### config.mk
export PLATFORM = asap7
export DESIGN_NAME = alarm_event_reporter
export DESIGN_NICKNAME = d
export VERILOG_FILES = /design/src/rtl/alarm_event_reporter.sv
export SDC_FILE = /design/constraint.sdc
export NUM_CORES = 1
export LEC_CHECK = 0
export BUFFER_PORTS_ARGS = -buffer_cell BUFx2_ASAP7_75t_R
export CAP_MARGIN = 5
export CORE_ASPECT_RATIO = 0.7
export CORE_MARGIN = 3
export CORE_UTILIZATION = 35
export CORNER = BC
export DETAILED_ROUTE_END_ITERATION = 6
export GPL_ROUTABILITY_DRIVEN = 1
export GPL_TIMING_DRIVEN = 0
export PLACE_DENSITY_LB_ADDON = 0.08
export SLEW_MARGIN = 20
export SYNTH_ARGS = -nofsm -noshare
export SYNTH_HDL_FRONTEND = slang
export SYNTH_SLANG_ARGS = --single-unit
### constraint.sdc
# times in ps, capacitances in fF
create_clock -name clk -period 330 [get_ports clk]
set_input_delay 16.5 -clock clk [delete_from_list [all_inputs] [get_ports clk]]
set_output_delay 16.5 -clock clk [all_outputs]
set_load 2 [all_outputs]
### src/rtl/alarm_event_reporter.sv
// alarm_event_reporter
//
// Far-end companion to the sensor/buzzer alarm core. Watches the eight buzzer
// lines, turns every new activation (rising edge) into an event byte, queues
// the bytes in a small FIFO and sends each one as a UART-style frame on a
// single wire (start bit low, 8 data bits LSB first, stop bit high).
//
// Parameters
//   CLKS_PER_BIT  clock cycles per serial bit (>= 2)
//   FIFO_DEPTH    event FIFO entries (power of 2, >= 2)
//
// Ports
//   clk         system clock
//   rst_n       asynchronous reset, active-low (synchronous release expected)
//   ena         block enable; 0 blocks new event capture
//   buzz_in     buzzer lines from the alarm core, asynchronous to clk
//   tx_out      serial report line, idles high, registered
//   busy        1 while a frame is being transmitted
//   overflow    sticky: an event was dropped because the FIFO was full
//   fifo_level  queued events, not counting the frame in flight

module alarm_event_reporter #(
  parameter int unsigned CLKS_PER_BIT = 4,
  parameter int unsigned FIFO_DEPTH   = 4
) (
  input  logic                          clk,
  input  logic                          rst_n,
  input  logic                          ena,
  input  logic [7:0]                    buzz_in,
  output logic                          tx_out,
  output logic                          busy,
  output logic                          overflow,
  output logic [$clog2(FIFO_DEPTH):0]   fifo_level
);

  localparam int unsigned PtrW = $clog2(FIFO_DEPTH);
  localparam int unsigned LvlW = PtrW + 1;
  localparam int unsigned CntW = (CLKS_PER_BIT > 1) ? $clog2(CLKS_PER_BIT) : 1;

  localparam logic [CntW-1:0] CntLast = CntW'(CLKS_PER_BIT - 1);
  localparam logic [LvlW-1:0] LvlFull = LvlW'(FIFO_DEPTH);

  typedef enum logic [1:0] {
    StIdle,
    StStart,
    StData,
    StStop
  } state_e;

  // --------------------------------------------------------------------------
  // Input path: two-flop synchronizer plus an edge register
  // --------------------------------------------------------------------------
  logic [7:0] s1_q, s2_q, s3_q;
  logic [7:0] rise;

  always_ff @(posedge clk or negedge rst_n) begin
    if (!rst_n) begin
      s1_q <= '0;
      s2_q <= '0;
      s3_q <= '0;
    end else begin
      s1_q <= buzz_in;
      s2_q <= s1_q;
      // Keeps tracking while ena=0, so lines that rose while disabled are
      // already "seen" and never report later.
      s3_q <= s2_q;
    end
  end

  // Clearing s3 at reset makes a line held high across reset release look
  // like a fresh rise, which is intended.
  assign rise = s2_q & ~s3_q;

  // --------------------------------------------------------------------------
  // Event FIFO
  // --------------------------------------------------------------------------
  // Pointers carry one extra wrap bit so full and empty are distinguishable
  // and the level is a plain difference.
  logic [LvlW-1:0] wr_ptr_q, wr_ptr_d;
  logic [LvlW-1:0] rd_ptr_q, rd_ptr_d;
  logic [7:0]      mem_q [FIFO_DEPTH];
  logic [LvlW-1:0] level;
  logic            empty;
  logic            full;
  logic [7:0]      head;

  logic            push_req;
  logic            push;
  logic            pop;
  logic            ovf_q, ovf_d;

  assign level    = wr_ptr_q - rd_ptr_q;
  assign empty    = (level == '0);
  assign full     = (level == LvlFull);
  assign head     = mem_q[rd_ptr_q[PtrW-1:0]];

  assign push_req = ena && (rise != 8'h00);
  // A pop in the same cycle frees the head slot, so a push onto a full FIFO
  // is still accepted; the head is read before the write lands.
  assign push     = push_req && (!full || pop);

  always_comb begin
    wr_ptr_d = wr_ptr_q;
    rd_ptr_d = rd_ptr_q;
    ovf_d    = ovf_q;
    if (push) begin
      wr_ptr_d = wr_ptr_q + LvlW'(1);
    end
    if (pop) begin
      rd_ptr_d = rd_ptr_q + LvlW'(1);
    end
    if (push_req && full && !pop) begin
      ovf_d = 1'b1;
    end
  end

  always_ff @(posedge clk or negedge rst_n) begin
    if (!rst_n) begin
      wr_ptr_q <= '0;
      rd_ptr_q <= '0;
      ovf_q    <= 1'b0;
    end else begin
      wr_ptr_q <= wr_ptr_d;
      rd_ptr_q <= rd_ptr_d;
      ovf_q    <= ovf_d;
    end
  end

  // Storage needs no reset: emptiness is defined by the pointers alone.
  always_ff @(posedge clk) begin
    if (push) begin
      mem_q[wr_ptr_q[PtrW-1:0]] <= rise;
    end
  end

  // --------------------------------------------------------------------------
  // Transmitter FSM
  // --------------------------------------------------------------------------
  state_e          state_q, state_d;
  logic [CntW-1:0] cnt_q, cnt_d;
  logic [2:0]      bit_q, bit_d;
  logic [7:0]      shift_q, shift_d;
  logic            tx_q, tx_d;
  logic            cnt_last;

  assign cnt_last = (cnt_q == CntLast);

  // tx_d is the line level for the cycle the FSM is entering, so tx_q changes
  // on the same edge as the state and stays glitch-free.
  always_comb begin
    state_d = state_q;
    cnt_d   = cnt_q;
    bit_d   = bit_q;
    shift_d = shift_q;
    tx_d    = tx_q;
    pop     = 1'b0;

    case (state_q)
      StIdle: begin
        tx_d = 1'b1;
        if (!empty) begin
          pop     = 1'b1;
          shift_d = head;
          cnt_d   = '0;
          state_d = StStart;
          tx_d    = 1'b0;
        end
      end

      StStart: begin
        if (cnt_last) begin
          cnt_d   = '0;
          bit_d   = 3'd0;
          state_d = StData;
          tx_d    = shift_q[0];
        end else begin
          cnt_d = cnt_q + CntW'(1);
        end
      end

      StData: begin
        if (cnt_last) begin
          cnt_d = '0;
          if (bit_q == 3'd7) begin
            state_d = StStop;
            tx_d    = 1'b1;
          end else begin
            bit_d   = bit_q + 3'd1;
            shift_d = {1'b0, shift_q[7:1]};
            tx_d    = shift_q[1];
          end
        end else begin
          cnt_d = cnt_q + CntW'(1);
        end
      end

      StStop: begin
        tx_d = 1'b1;
        if (cnt_last) begin
          cnt_d   = '0;
          state_d = StIdle;
        end else begin
          cnt_d = cnt_q + CntW'(1);
        end
      end

      default: begin
        state_d = StIdle;
        cnt_d   = '0;
        tx_d    = 1'b1;
      end
    endcase
  end

  always_ff @(posedge clk or negedge rst_n) begin
    if (!rst_n) begin
      state_q <= StIdle;
      cnt_q   <= '0;
      bit_q   <= 3'd0;
      shift_q <= 8'h00;
      tx_q    <= 1'b1;
    end else begin
      state_q <= state_d;
      cnt_q   <= cnt_d;
      bit_q   <= bit_d;
      shift_q <= shift_d;
      tx_q    <= tx_d;
    end
  end

  // --------------------------------------------------------------------------
  // Outputs
  // --------------------------------------------------------------------------
  assign tx_out     = tx_q;
  assign busy       = (state_q != StIdle);
  assign overflow   = ovf_q;
  assign fifo_level = level;

endmodule
; Word-level counts from Yosys, hierarchy flattened
; Memory sizes are Yosys's and may differ from the RTL's.
; Cells that the tools add are included.
[op_classes]
n_reduce_logical = 18
n_eq_ne = 12
addsub = 5
mux = 26
bitwise = 2
[ops]
columns = cell, count
row1 = 8-bit 2-to-1 mux, 3
row2 = 8-bit case mux with 2 select lines, 1
row3 = 2-bit 2-to-1 mux, 7
row4 = 2-bit inequality test (second input constant), 6
row5 = 3-bit by 1-bit adder with 3-bit output (second input constant), 3
row6 = 3-bit 2-to-1 mux, 3
row7 = 8-bit bitwise AND, 1
row8 = 1-bit 2-to-1 mux, 8
row9 = 8-bit inverter, 1
row10 = 2-bit case mux with 4 select lines, 1
row11 = 4-bit AND reduction, 2
row12 = 8-bit nonzero test, 1
row13 = 2-bit equality test (second input constant), 3
row14 = 3-bit equality test (second input constant), 2
row15 = 3-bit case mux with 2 select lines, 1
row16 = 2-bit nonzero test, 3
row17 = 5-bit AND reduction, 1
row18 = 1-bit logical AND, 4
row19 = 1-bit case mux with 4 select lines, 1
row20 = 2-bit case mux with 2 select lines, 1
row21 = 3-bit zero test, 1
row22 = 3-bit OR reduction, 1
row23 = 3-bit subtractor, 1
row24 = 2-bit by 1-bit adder with 2-bit output (second input constant), 1
row25 = other kinds (5), 6
[word_totals]
regBits = 47
memories = 1
wordCells = 75
out_inout_bits = 6
inputBits = 11
ramBits = 32
[mem_list]
columns = name, depth, width, rd, rd_ports_with_merged_regs, write_ports, line_no
row1 = mem_q, 4, 8, 1, 0, 1, 81  ; logic [7:0] mem_q [FIFO_DEPTH];

; Logic depth before layout (Yosys ltp)
; Gate-level depths: netlist of run 1.
[logic_depth]
ltp_word = 8
depth_mapped = 10
mapped_depth_nobuf = 8

; Worst setup path before layout of run 1
; No wires, ideal clock.
[synth_path]
path_kind = reg-to-reg
from = reg rd_ptr_q[1]
to = reg wr_ptr_q[2]
t_arrival_ps = 335.1
path_buffers = 2
period_less_slack_ps = 350.4
setup_slack_ps = -20.4
path_stages_with_launch = 9
cell_sequence = DFFASRHQNx1 -> BUFx2 -> INVx1 -> FAx1 -> OR3x2 -> OA211x2 -> BUFx6f -> NAND3x2 -> XOR2x1
[synth_between]
elab_chain_cells = 6
word_cells_on_any_way = 8
classes_between = 1 x add/sub / 1 x eq/ne / 2 x mux / 4 x reduce/logical
[synth_lines]
columns = item, line_no
row1 = start: declaration, 80  ; logic [LvlW-1:0] rd_ptr_q, rd_ptr_d;
row2 = start signal: assignment, 124  ; rd_ptr_q <= rd_ptr_d;
row3 = 3-bit subtractor *, 92  ; assign level = wr_ptr_q - rd_ptr_q;
row4 = net fifo_level[1], 33  ; output logic [$clog2(FIFO_DEPTH):0] fifo_level
row5 = 3-bit zero test, 93  ; assign empty = (level == '0);
row6 = 1-bit 2-to-1 mux, 161  ; if (!empty) begin
row7 = 1-bit 2-to-1 mux, 158  ; case (state_q)
row8 = 1-bit logical OR *, 100  ; assign push = push_req && (!full || pop);
row9 = 1-bit logical AND *, 100
row10 = end signal: assignment, 123  ; wr_ptr_q <= wr_ptr_d;
row11 = end: declaration, 79  ; logic [LvlW-1:0] wr_ptr_q, wr_ptr_d;
; The timed path passes the listed nets; every way through them passes the cells marked *.
; A chain may end at the register's enable or synchronous reset.

; Final worst setup path of run 1
[layout_path]
from = reg rd_ptr_q[1]
to = reg wr_ptr_q[2]
[layout_between]
elab_chain_cells = 6
word_cells_on_any_way = 8
classes_between = 1 x add/sub / 1 x eq/ne / 2 x mux / 4 x reduce/logical
[layout_lines]
columns = item, line_no
row1 = 3-bit subtractor *, 92
row2 = 3-bit zero test, 93
row3 = 1-bit 2-to-1 mux, 161
row4 = 1-bit 2-to-1 mux, 158
row5 = 1-bit logical OR *, 100
row6 = 1-bit logical AND *, 100
; Every way passes the cells marked *; elsewhere a longest branch is shown, timed or not.

==> metrics, run 1 <==
critical path arrival=352 ps; Iter 0 DRT Violations=76; Worst Setup End Kind=flop; slowest stage cell, crit path=DFFASRHQNx1; Root Driver=BUFx4; Final Net Count=450; TritonCTS buffer count=9; Final min period=317.4 ps; Die ar.=337.8 um^2; die height=16.30 um; # rows=37; Fillers=731; Ys Warns=1; sequential share of power=38.5%; main flop type after synthesis=DFFASRHQNx1; Final Hold Vio Count=0; routed wire length=1033 um; fin area=62.65 um^2; clock-pin slew on the worst setup and hold paths=18 ps; period utilisation layout=96.17%; Highest Clock Rate=3151 MHz; Die X=20.72 um; register area share after synthesis=51.14%; vias in the first global route=3136; max-cap violations=0; status=completed; count of input and output buffers=15; RSZ-0062 raised after global routing=false; worst rel slew slack=41.26%; switching share of power=38.79%; switching power=698.4 uW; Setup CP Type=reg2reg; Worst Max-Slew Pin Slew=188.0 ps; Internal=1.102 mW; n_diodes=0; Placed Instance Area=58.36 um^2; Via density=6.573; Clock Skew=4.137 ps; worst hold slack=0.1030 ps; Logic pwr share=48.2%; initial core utilization=36.18%; CP required=364 ps; final worst slack=12.63 ps; worst-skew pair later-pin latency=49 ps; post-layout util=42.70%; Hold Crit Class=in2async; Worst Reg2Reg Path Length in Cells=8; Total GRT Usage=3.849%; Longest Clk Path Bufs=2; synthesized area per cell=0.1604 um^2; Yosys reg bits=79; Clock power frac=13.3%; Core Region=146.7 um^2; worst-path fanout max=10; slowest stage delay, CP=59 ps; Critical path origin=rd_ptr_q[1]; cell count after synthesis=331; area delta synth->final=18.02%; cell area after synthesis=53.09 um^2; setup violators final=0; maximum VDD drop=6050 uV; Reg area=27.15 um^2; count of final max-slew check failures=0; pin count of the biggest net entering global routing=48; residual DRC count=0; ys async rst share=59.49%; clock sinks=79; reg2reg start=rd_ptr_q[1]; RePlAce Congestion=0.5431; CTS tree=built; Post-DRT Antenna Nets=0; fraction of layout cells with a size suffix above 1=32.73%; critical-path cell list=BUFx2, INVx2, FAx1, OR3x2, OA211x2, BUFx6f, NAND3x2, XOR2x1; remaining global-route overflow=0; leakage power=30.64 nW; H-tree depth=3; Vias=3398; post-CTS resize count=0; PwrDens=28740 nW/um^2; Post-Place Setup Slack=-16.10 ps; I/O pins=17; most frequent cells in the layout=62 x BUFx2, 47 x DFFASRHQNx1, 47 x TIEHIx1; most common cell after layout, fill and taps aside=BUFx2; Yosys cell types=33; Worst Setup Start Kind=flop; post-DR wirelength/cell=1.998 um; hpwl dp=754.6 um; DRT Pass-1 Iters=2; multi-input logic area=22.70 um^2; final setup TNS=0 ps; first-pass GRT wire length=1647 um
==> layer usage <==
layer  wire [um]  GRT usage (%)
M7             0              0
M5            25          1.101
M3           439          6.334
M4            82          2.024
M2           486          9.491
M6             0              0
==> cell families (layout without fill, tap and decap cells) <==
group / count (synthesis) / in the layout / synth area share (%)
XOR/XNOR: 9 / 9 / 2.746
other: 1 / 47 / 0.08239
flip-flops: 79 / 79 / 51.14
AND/OR/NAND/NOR: 92 / 92 / 18.15
AO/OA/AOI/OAI: 94 / 94 / 21.48
buffers and inverters: 55 / 121 / 6.015
adder cells (fa/ha/maj): 1 / 1 / 0.3845
==> power by group through the flow <==
stage | clock network, mW | registers (mW) | logic, mW
6_report | 0.240 | 0.693 | 0.867
5_1_grt | 0.257 | 0.703 | 0.912
4_1_cts | 0.247 | 0.694 | 0.871
3_5_place_dp | 0 | 0.706 | 0.851
3_3_place_gp | 0 | 0.705 | 0.848
2_1_floorplan | 0 | 0.689 | 0.742
==> area by class of cell <==
type / instances / area share [%]
multi-input combinational: 196 / 36.23
tap: 74 / 3.444
clock inverter: 4 / 0.5120
inverter: 35 / 2.467
tie: 47 / 3.281
clock buffer: 12 / 2.234
timing repair buffer: 50 / 5.841
sequential: 79 / 43.33
buffer: 20 / 2.653
==> per-stage QoR <==
stage | power (mW) | instances
2_1_floorplan | 1.431 | 377
3_3_place_gp | 1.553 | 466
3_5_place_dp | 1.557 | 466
4_1_cts | 1.813 | 517
5_1_grt | 1.872 | 517
6_report | 1.800 | 517
==> flip-flops by register name, indices dropped and copies added (netlist names) <==
signal / flops
bit_q: 3
cnt_q: 2
mem_q: 32
overflow: 1
rd_ptr_q: 3
s1_q: 8
s2_q: 8
s3_q: 8
shift_q: 8
state_q: 2
tx_out: 1
wr_ptr_q: 3
==> Yosys cell counts (all sizes together) (5+ instances only) <==
cell	number	share of area, %
NAND3	5	2.5
OR2	11	1.8
DFFASRHQN	47	34
BUF	20	3.1
OA211	15	3.3
INV	35	2.9
OAI21	18	4.0
AO221	7	1.9
AO21	7	1.2
AOI21	34	7.5
AOI211	7	2.3
AND4	34	6.8
XNOR2	6	1.8
DFFHQN	32	18
NAND2	21	3.5
AND2	8	1.3
==> what timing repair did <==
action                                  CTS  global route
endpoints found under the hold margin    13             0
hold buffers                             34             0
setup buffers                             1             0
endpoints found under the setup margin    9             0
==> critical path: cells and delay by family, from the launching register on <==
kind	cells	cell delay, ps
compound gates	1	25
xor+xnor	1	21
fa+ha+maj	1	48
buf+inv	3	81
flops	1	59
simple gates	2	63
==> final timing paths <==
| kind | end | slack, ps |
|---|---|---|
| max | wr_ptr_q[2] | 13 |
| min | s3_q[2] | 0.1 |
| max reg2reg | wr_ptr_q[2] | 13 |
| min reg2reg | s2_q[2] | 30 |
| max in group asynchronous | tx_out | 249 |
| min in group clk | overflow | 10 |
Power figures use the tool's default switching activity.
==> run 2: changes to the inputs <==
ABC_AREA = 1   (was default)
==> run 2 against run 1 <==
First-iteration DRC count shrank 16%. Die area grew 8.8%. Worst hold slack gained 7.9 ps. Maximum frequency grew 13%. Count of clock-buffer cells in the layout shrank 1. Clock power grew 18%. Non-clock buffer count shrank 7. Sequential share of layout area shrank 4.7 points. Combinational power grew 46%. Sequential power shrank 3.5%. Final cell count grew 20%. Critical endpoint is now shift_q[4]. Largest cell class is now multi-input combinational cells. Highest routed layer unchanged.
==> metrics, run 2 <==
Yosys cell types=29 (was 33); # rows=39 (was 37); routed wire length=1124 um (was 1033 um); residual DRC count=0 (unchanged); post-CTS resize count=0 (unchanged); CTS tree=built (unchanged); critical path arrival=315 ps (was 352 ps); initial core utilization=36.60% (was 36.18%); cell count after synthesis=430 (was 331); most frequent cells in the layout=93 x NOR2x1, 68 x INVx1, 55 x BUFx2 (was 62 x BUFx2, 47 x DFFASRHQNx1, 47 x TIEHIx1); H-tree depth=3 (unchanged); most common cell after layout, fill and taps aside=NOR2x1 (was BUFx2); Highest Clock Rate=3564 MHz (was 3151 MHz); vias in the first global route=3469 (was 3136); slowest stage cell, crit path=DFFASRHQNx1 (unchanged); Vias=3626 (was 3398); fin area=70.25 um^2 (was 62.65 um^2); Worst Setup End Kind=flop (unchanged); die height=16.97 um (was 16.30 um); ys async rst share=59.49% (unchanged); DRT Pass-1 Iters=4 (was 2); clock-pin slew on the worst setup and hold paths=20 ps (was 18 ps); count of final max-slew check failures=0 (unchanged); Area contributors post-synth=DFFASRHQNx1 30%, DFFHQNx1 16%, NOR2x1 14%, AOI21x1 8.0%, INVx1 4.9% (was DFFASRHQNx1 34%, DFFHQNx1 18%, AOI21x1 7.5%, AND4x1 5.0%, OAI21x1 4.0%); post-layout util=42.75% (was 42.70%); Root Driver=BUFx4 (unchanged); remaining global-route overflow=0 (unchanged); main flop type after synthesis=DFFASRHQNx1 (unchanged); Setup CP Type=reg2reg (unchanged); Placed Instance Area=65.60 um^2 (was 58.36 um^2); worst-path fanout max=10 (unchanged); Via density=5.839 (was 6.573); count of input and output buffers=16 (was 15); max FFs per register=32 (unchanged); cell area after synthesis=60.14 um^2 (was 53.09 um^2); Total GRT Usage=3.861% (was 3.849%); Worst Max-Slew Pin Slew=187.6 ps (was 188.0 ps); Worst Setup Start Kind=flop (unchanged); maximum VDD drop=8453 uV (was 6050 uV); RePlAce Congestion=0.5279 (was 0.5431); setup violators final=0 (unchanged); Longest Clk Path Bufs=2 (unchanged); Final min period=280.5 ps (was 317.4 ps); status=completed (unchanged); Die ar.=367.6 um^2 (was 337.8 um^2); Post-DRT Antenna Nets=0 (unchanged); post-DR wirelength/cell=1.810 um (was 1.998 um); most frequent cells after synthesis=93 x NOR2x1, 68 x INVx1, 47 x DFFASRHQNx1 (was 47 x DFFASRHQNx1, 35 x INVx1, 34 x AOI21x1); first-pass GRT wire length=1783 um (was 1647 um); CP required=365 ps (was 364 ps); period utilisation layout=85.01% (was 96.17%); slowest stage delay, CP=57 ps (was 59 ps); worst-skew pair later-pin latency=50 ps (was 49 ps); area share of the largest cell type after synthesis=29.62% (was 33.56%); Pwr Total=2.222 mW (was 1.800 mW); PwrDens=31640 nW/um^2 (was 28740 nW/um^2); clock sinks=79 (unchanged); hpwl dp=829.9 um (was 754.6 um); area delta synth->final=16.80% (was 18.02%); Ys Warns=1 (unchanged); Die X=21.67 um (was 20.72 um); Hold Crit Class=in2async (unchanged); Clock Skew=3.998 ps (was 4.137 ps); Iter 0 DRT Violations=64 (was 76); n_diodes=0 (unchanged); worst rel slew slack=41.37% (was 41.26%); Core Region=164.3 um^2 (was 146.7 um^2); TritonCTS buffer count=9 (unchanged); final setup TNS=0 ps (unchanged); register area share after synthesis=45.14% (was 51.14%); critical-path cell list=INVx1, NOR2x1, FAx1, XOR2x1, XOR2x2, OAI21x1, NAND2x2, BUFx12f, NAND2x2, OAI21x1 (was BUFx2, INVx2, FAx1, OR3x2, OA211x2, BUFx6f, NAND3x2, XOR2x1); I/O pins=17 (unchanged); count leader, synth=NOR2x1 (was DFFASRHQNx1); Final Hold Vio Count=0 (unchanged); cell taking the most area after synthesis=DFFASRHQNx1 (unchanged); leakage power=34.29 nW (was 30.64 nW); synthesized area per cell=0.1399 um^2 (was 0.1604 um^2); Final Net Count=550 (was 450); Yosys reg bits=79 (unchanged); pin count of the biggest net entering global routing=48 (unchanged); fraction of layout cells with a size suffix above 1=23.57% (was 32.73%); max-cap violations=0 (unchanged); RSZ-0062 raised after global routing=false (unchanged)
## run 2: cell types whose count changed after synthesis, sizes merged, moves of 7 or more
cell    before  now
OR2         11    0
AND4        34    0
OAI22        0    8
NOR2         2  105
NAND2       21   33
INV         35   78
AOI211       7    0
AOI21       34   41
BUF         20   12
AO21         7   23
AO221        7    0
OA211       15    0
## run 2: worst paths after layout
path | start | end | slack [ps] | depth (start not counted)
worst max-delay path | wr_ptr_q[0] | shift_q[4] | 49 | 10
worst min-delay path | rst_n | shift_q[5] | 8 | 3
worst max register to register | wr_ptr_q[0] | shift_q[4] | 49 | 10
worst min register to register | s1_q[0] | s2_q[0] | 31 | 1
max in group asynchronous | rst_n | tx_out | 259 | 3
min in group clk | ena | overflow | 10 | 4
## run 2: power breakdown
part / leakage (nW) / switching [mW] / internal, mW
clock network: 1.76 / 0.145 / 0.137
logic: 22.2 / 0.766 / 0.505
registers: 10.4 / 0.0886 / 0.580
total: 34.3 / 1.00 / 1.22
## run 2: cell type report
class | count | area [um^2]
fill | 834 | 94.08
multi-input combinational | 260 | 27.95
sequential | 79 | 27.15
timing repair buffer | 51 | 3.732
inverter | 78 | 3.616
tap | 78 | 2.274
tie | 47 | 2.056
clock buffer | 11 | 1.589
buffer | 12 | 1.385
clock inverter | 5 | 0.4957
## run 2: per-stage QoR
| step | cells | worst slack (ps) | hold WS (ps) |
|---|---|---|---|
| global placement | 570 | 7.186 | 17.67 |
| floorplan | 476 | 13.92 | -9.292 |
| CTS | 619 | 5.714 | 3.801 |
| detailed placement | 570 | 8.400 | 17.70 |
| global route | 621 | 36.28 | 7.112 |
| finish | 621 | 49.45 | 7.997 |
## run 2: cells by family after synthesis
family | Yosys count | synth area share [%]
compound gates | 91 | 16.90
xor+xnor | 9 | 2.448
fa+ha+maj | 1 | 0.3394
buf+inv | 90 | 8.315
flops | 79 | 45.14
other cells | 1 | 0.07273
simple gates | 159 | 26.79
## run 2: timing repair
item,in CTS,in global routing
setup buffers,0,1
endpoints found under the hold margin,20,3
setup endpoints to repair,0,18
hold buffers,33,1
## run 2: routing by layer
metal	GRT usage (%)	wire (um)	vias up
M5	0.9509	24	0
M2	9.122	531	2027
M1	-	-	1475
M6	0	0	0
M3	6.914	487	104
M4	1.862	80	20
M7	0	0	-
## run 2: critical path, delay by kind of cell (launching register included)
kind | cells | cell delay [ps]
DFF | 1 | 57
xor gates and xnor gates | 2 | 57
and+or+nand+nor | 3 | 50
buffers and inverters | 2 | 49
adders and majority gates | 1 | 25
AOI/OAI and AO/OA | 2 | 24
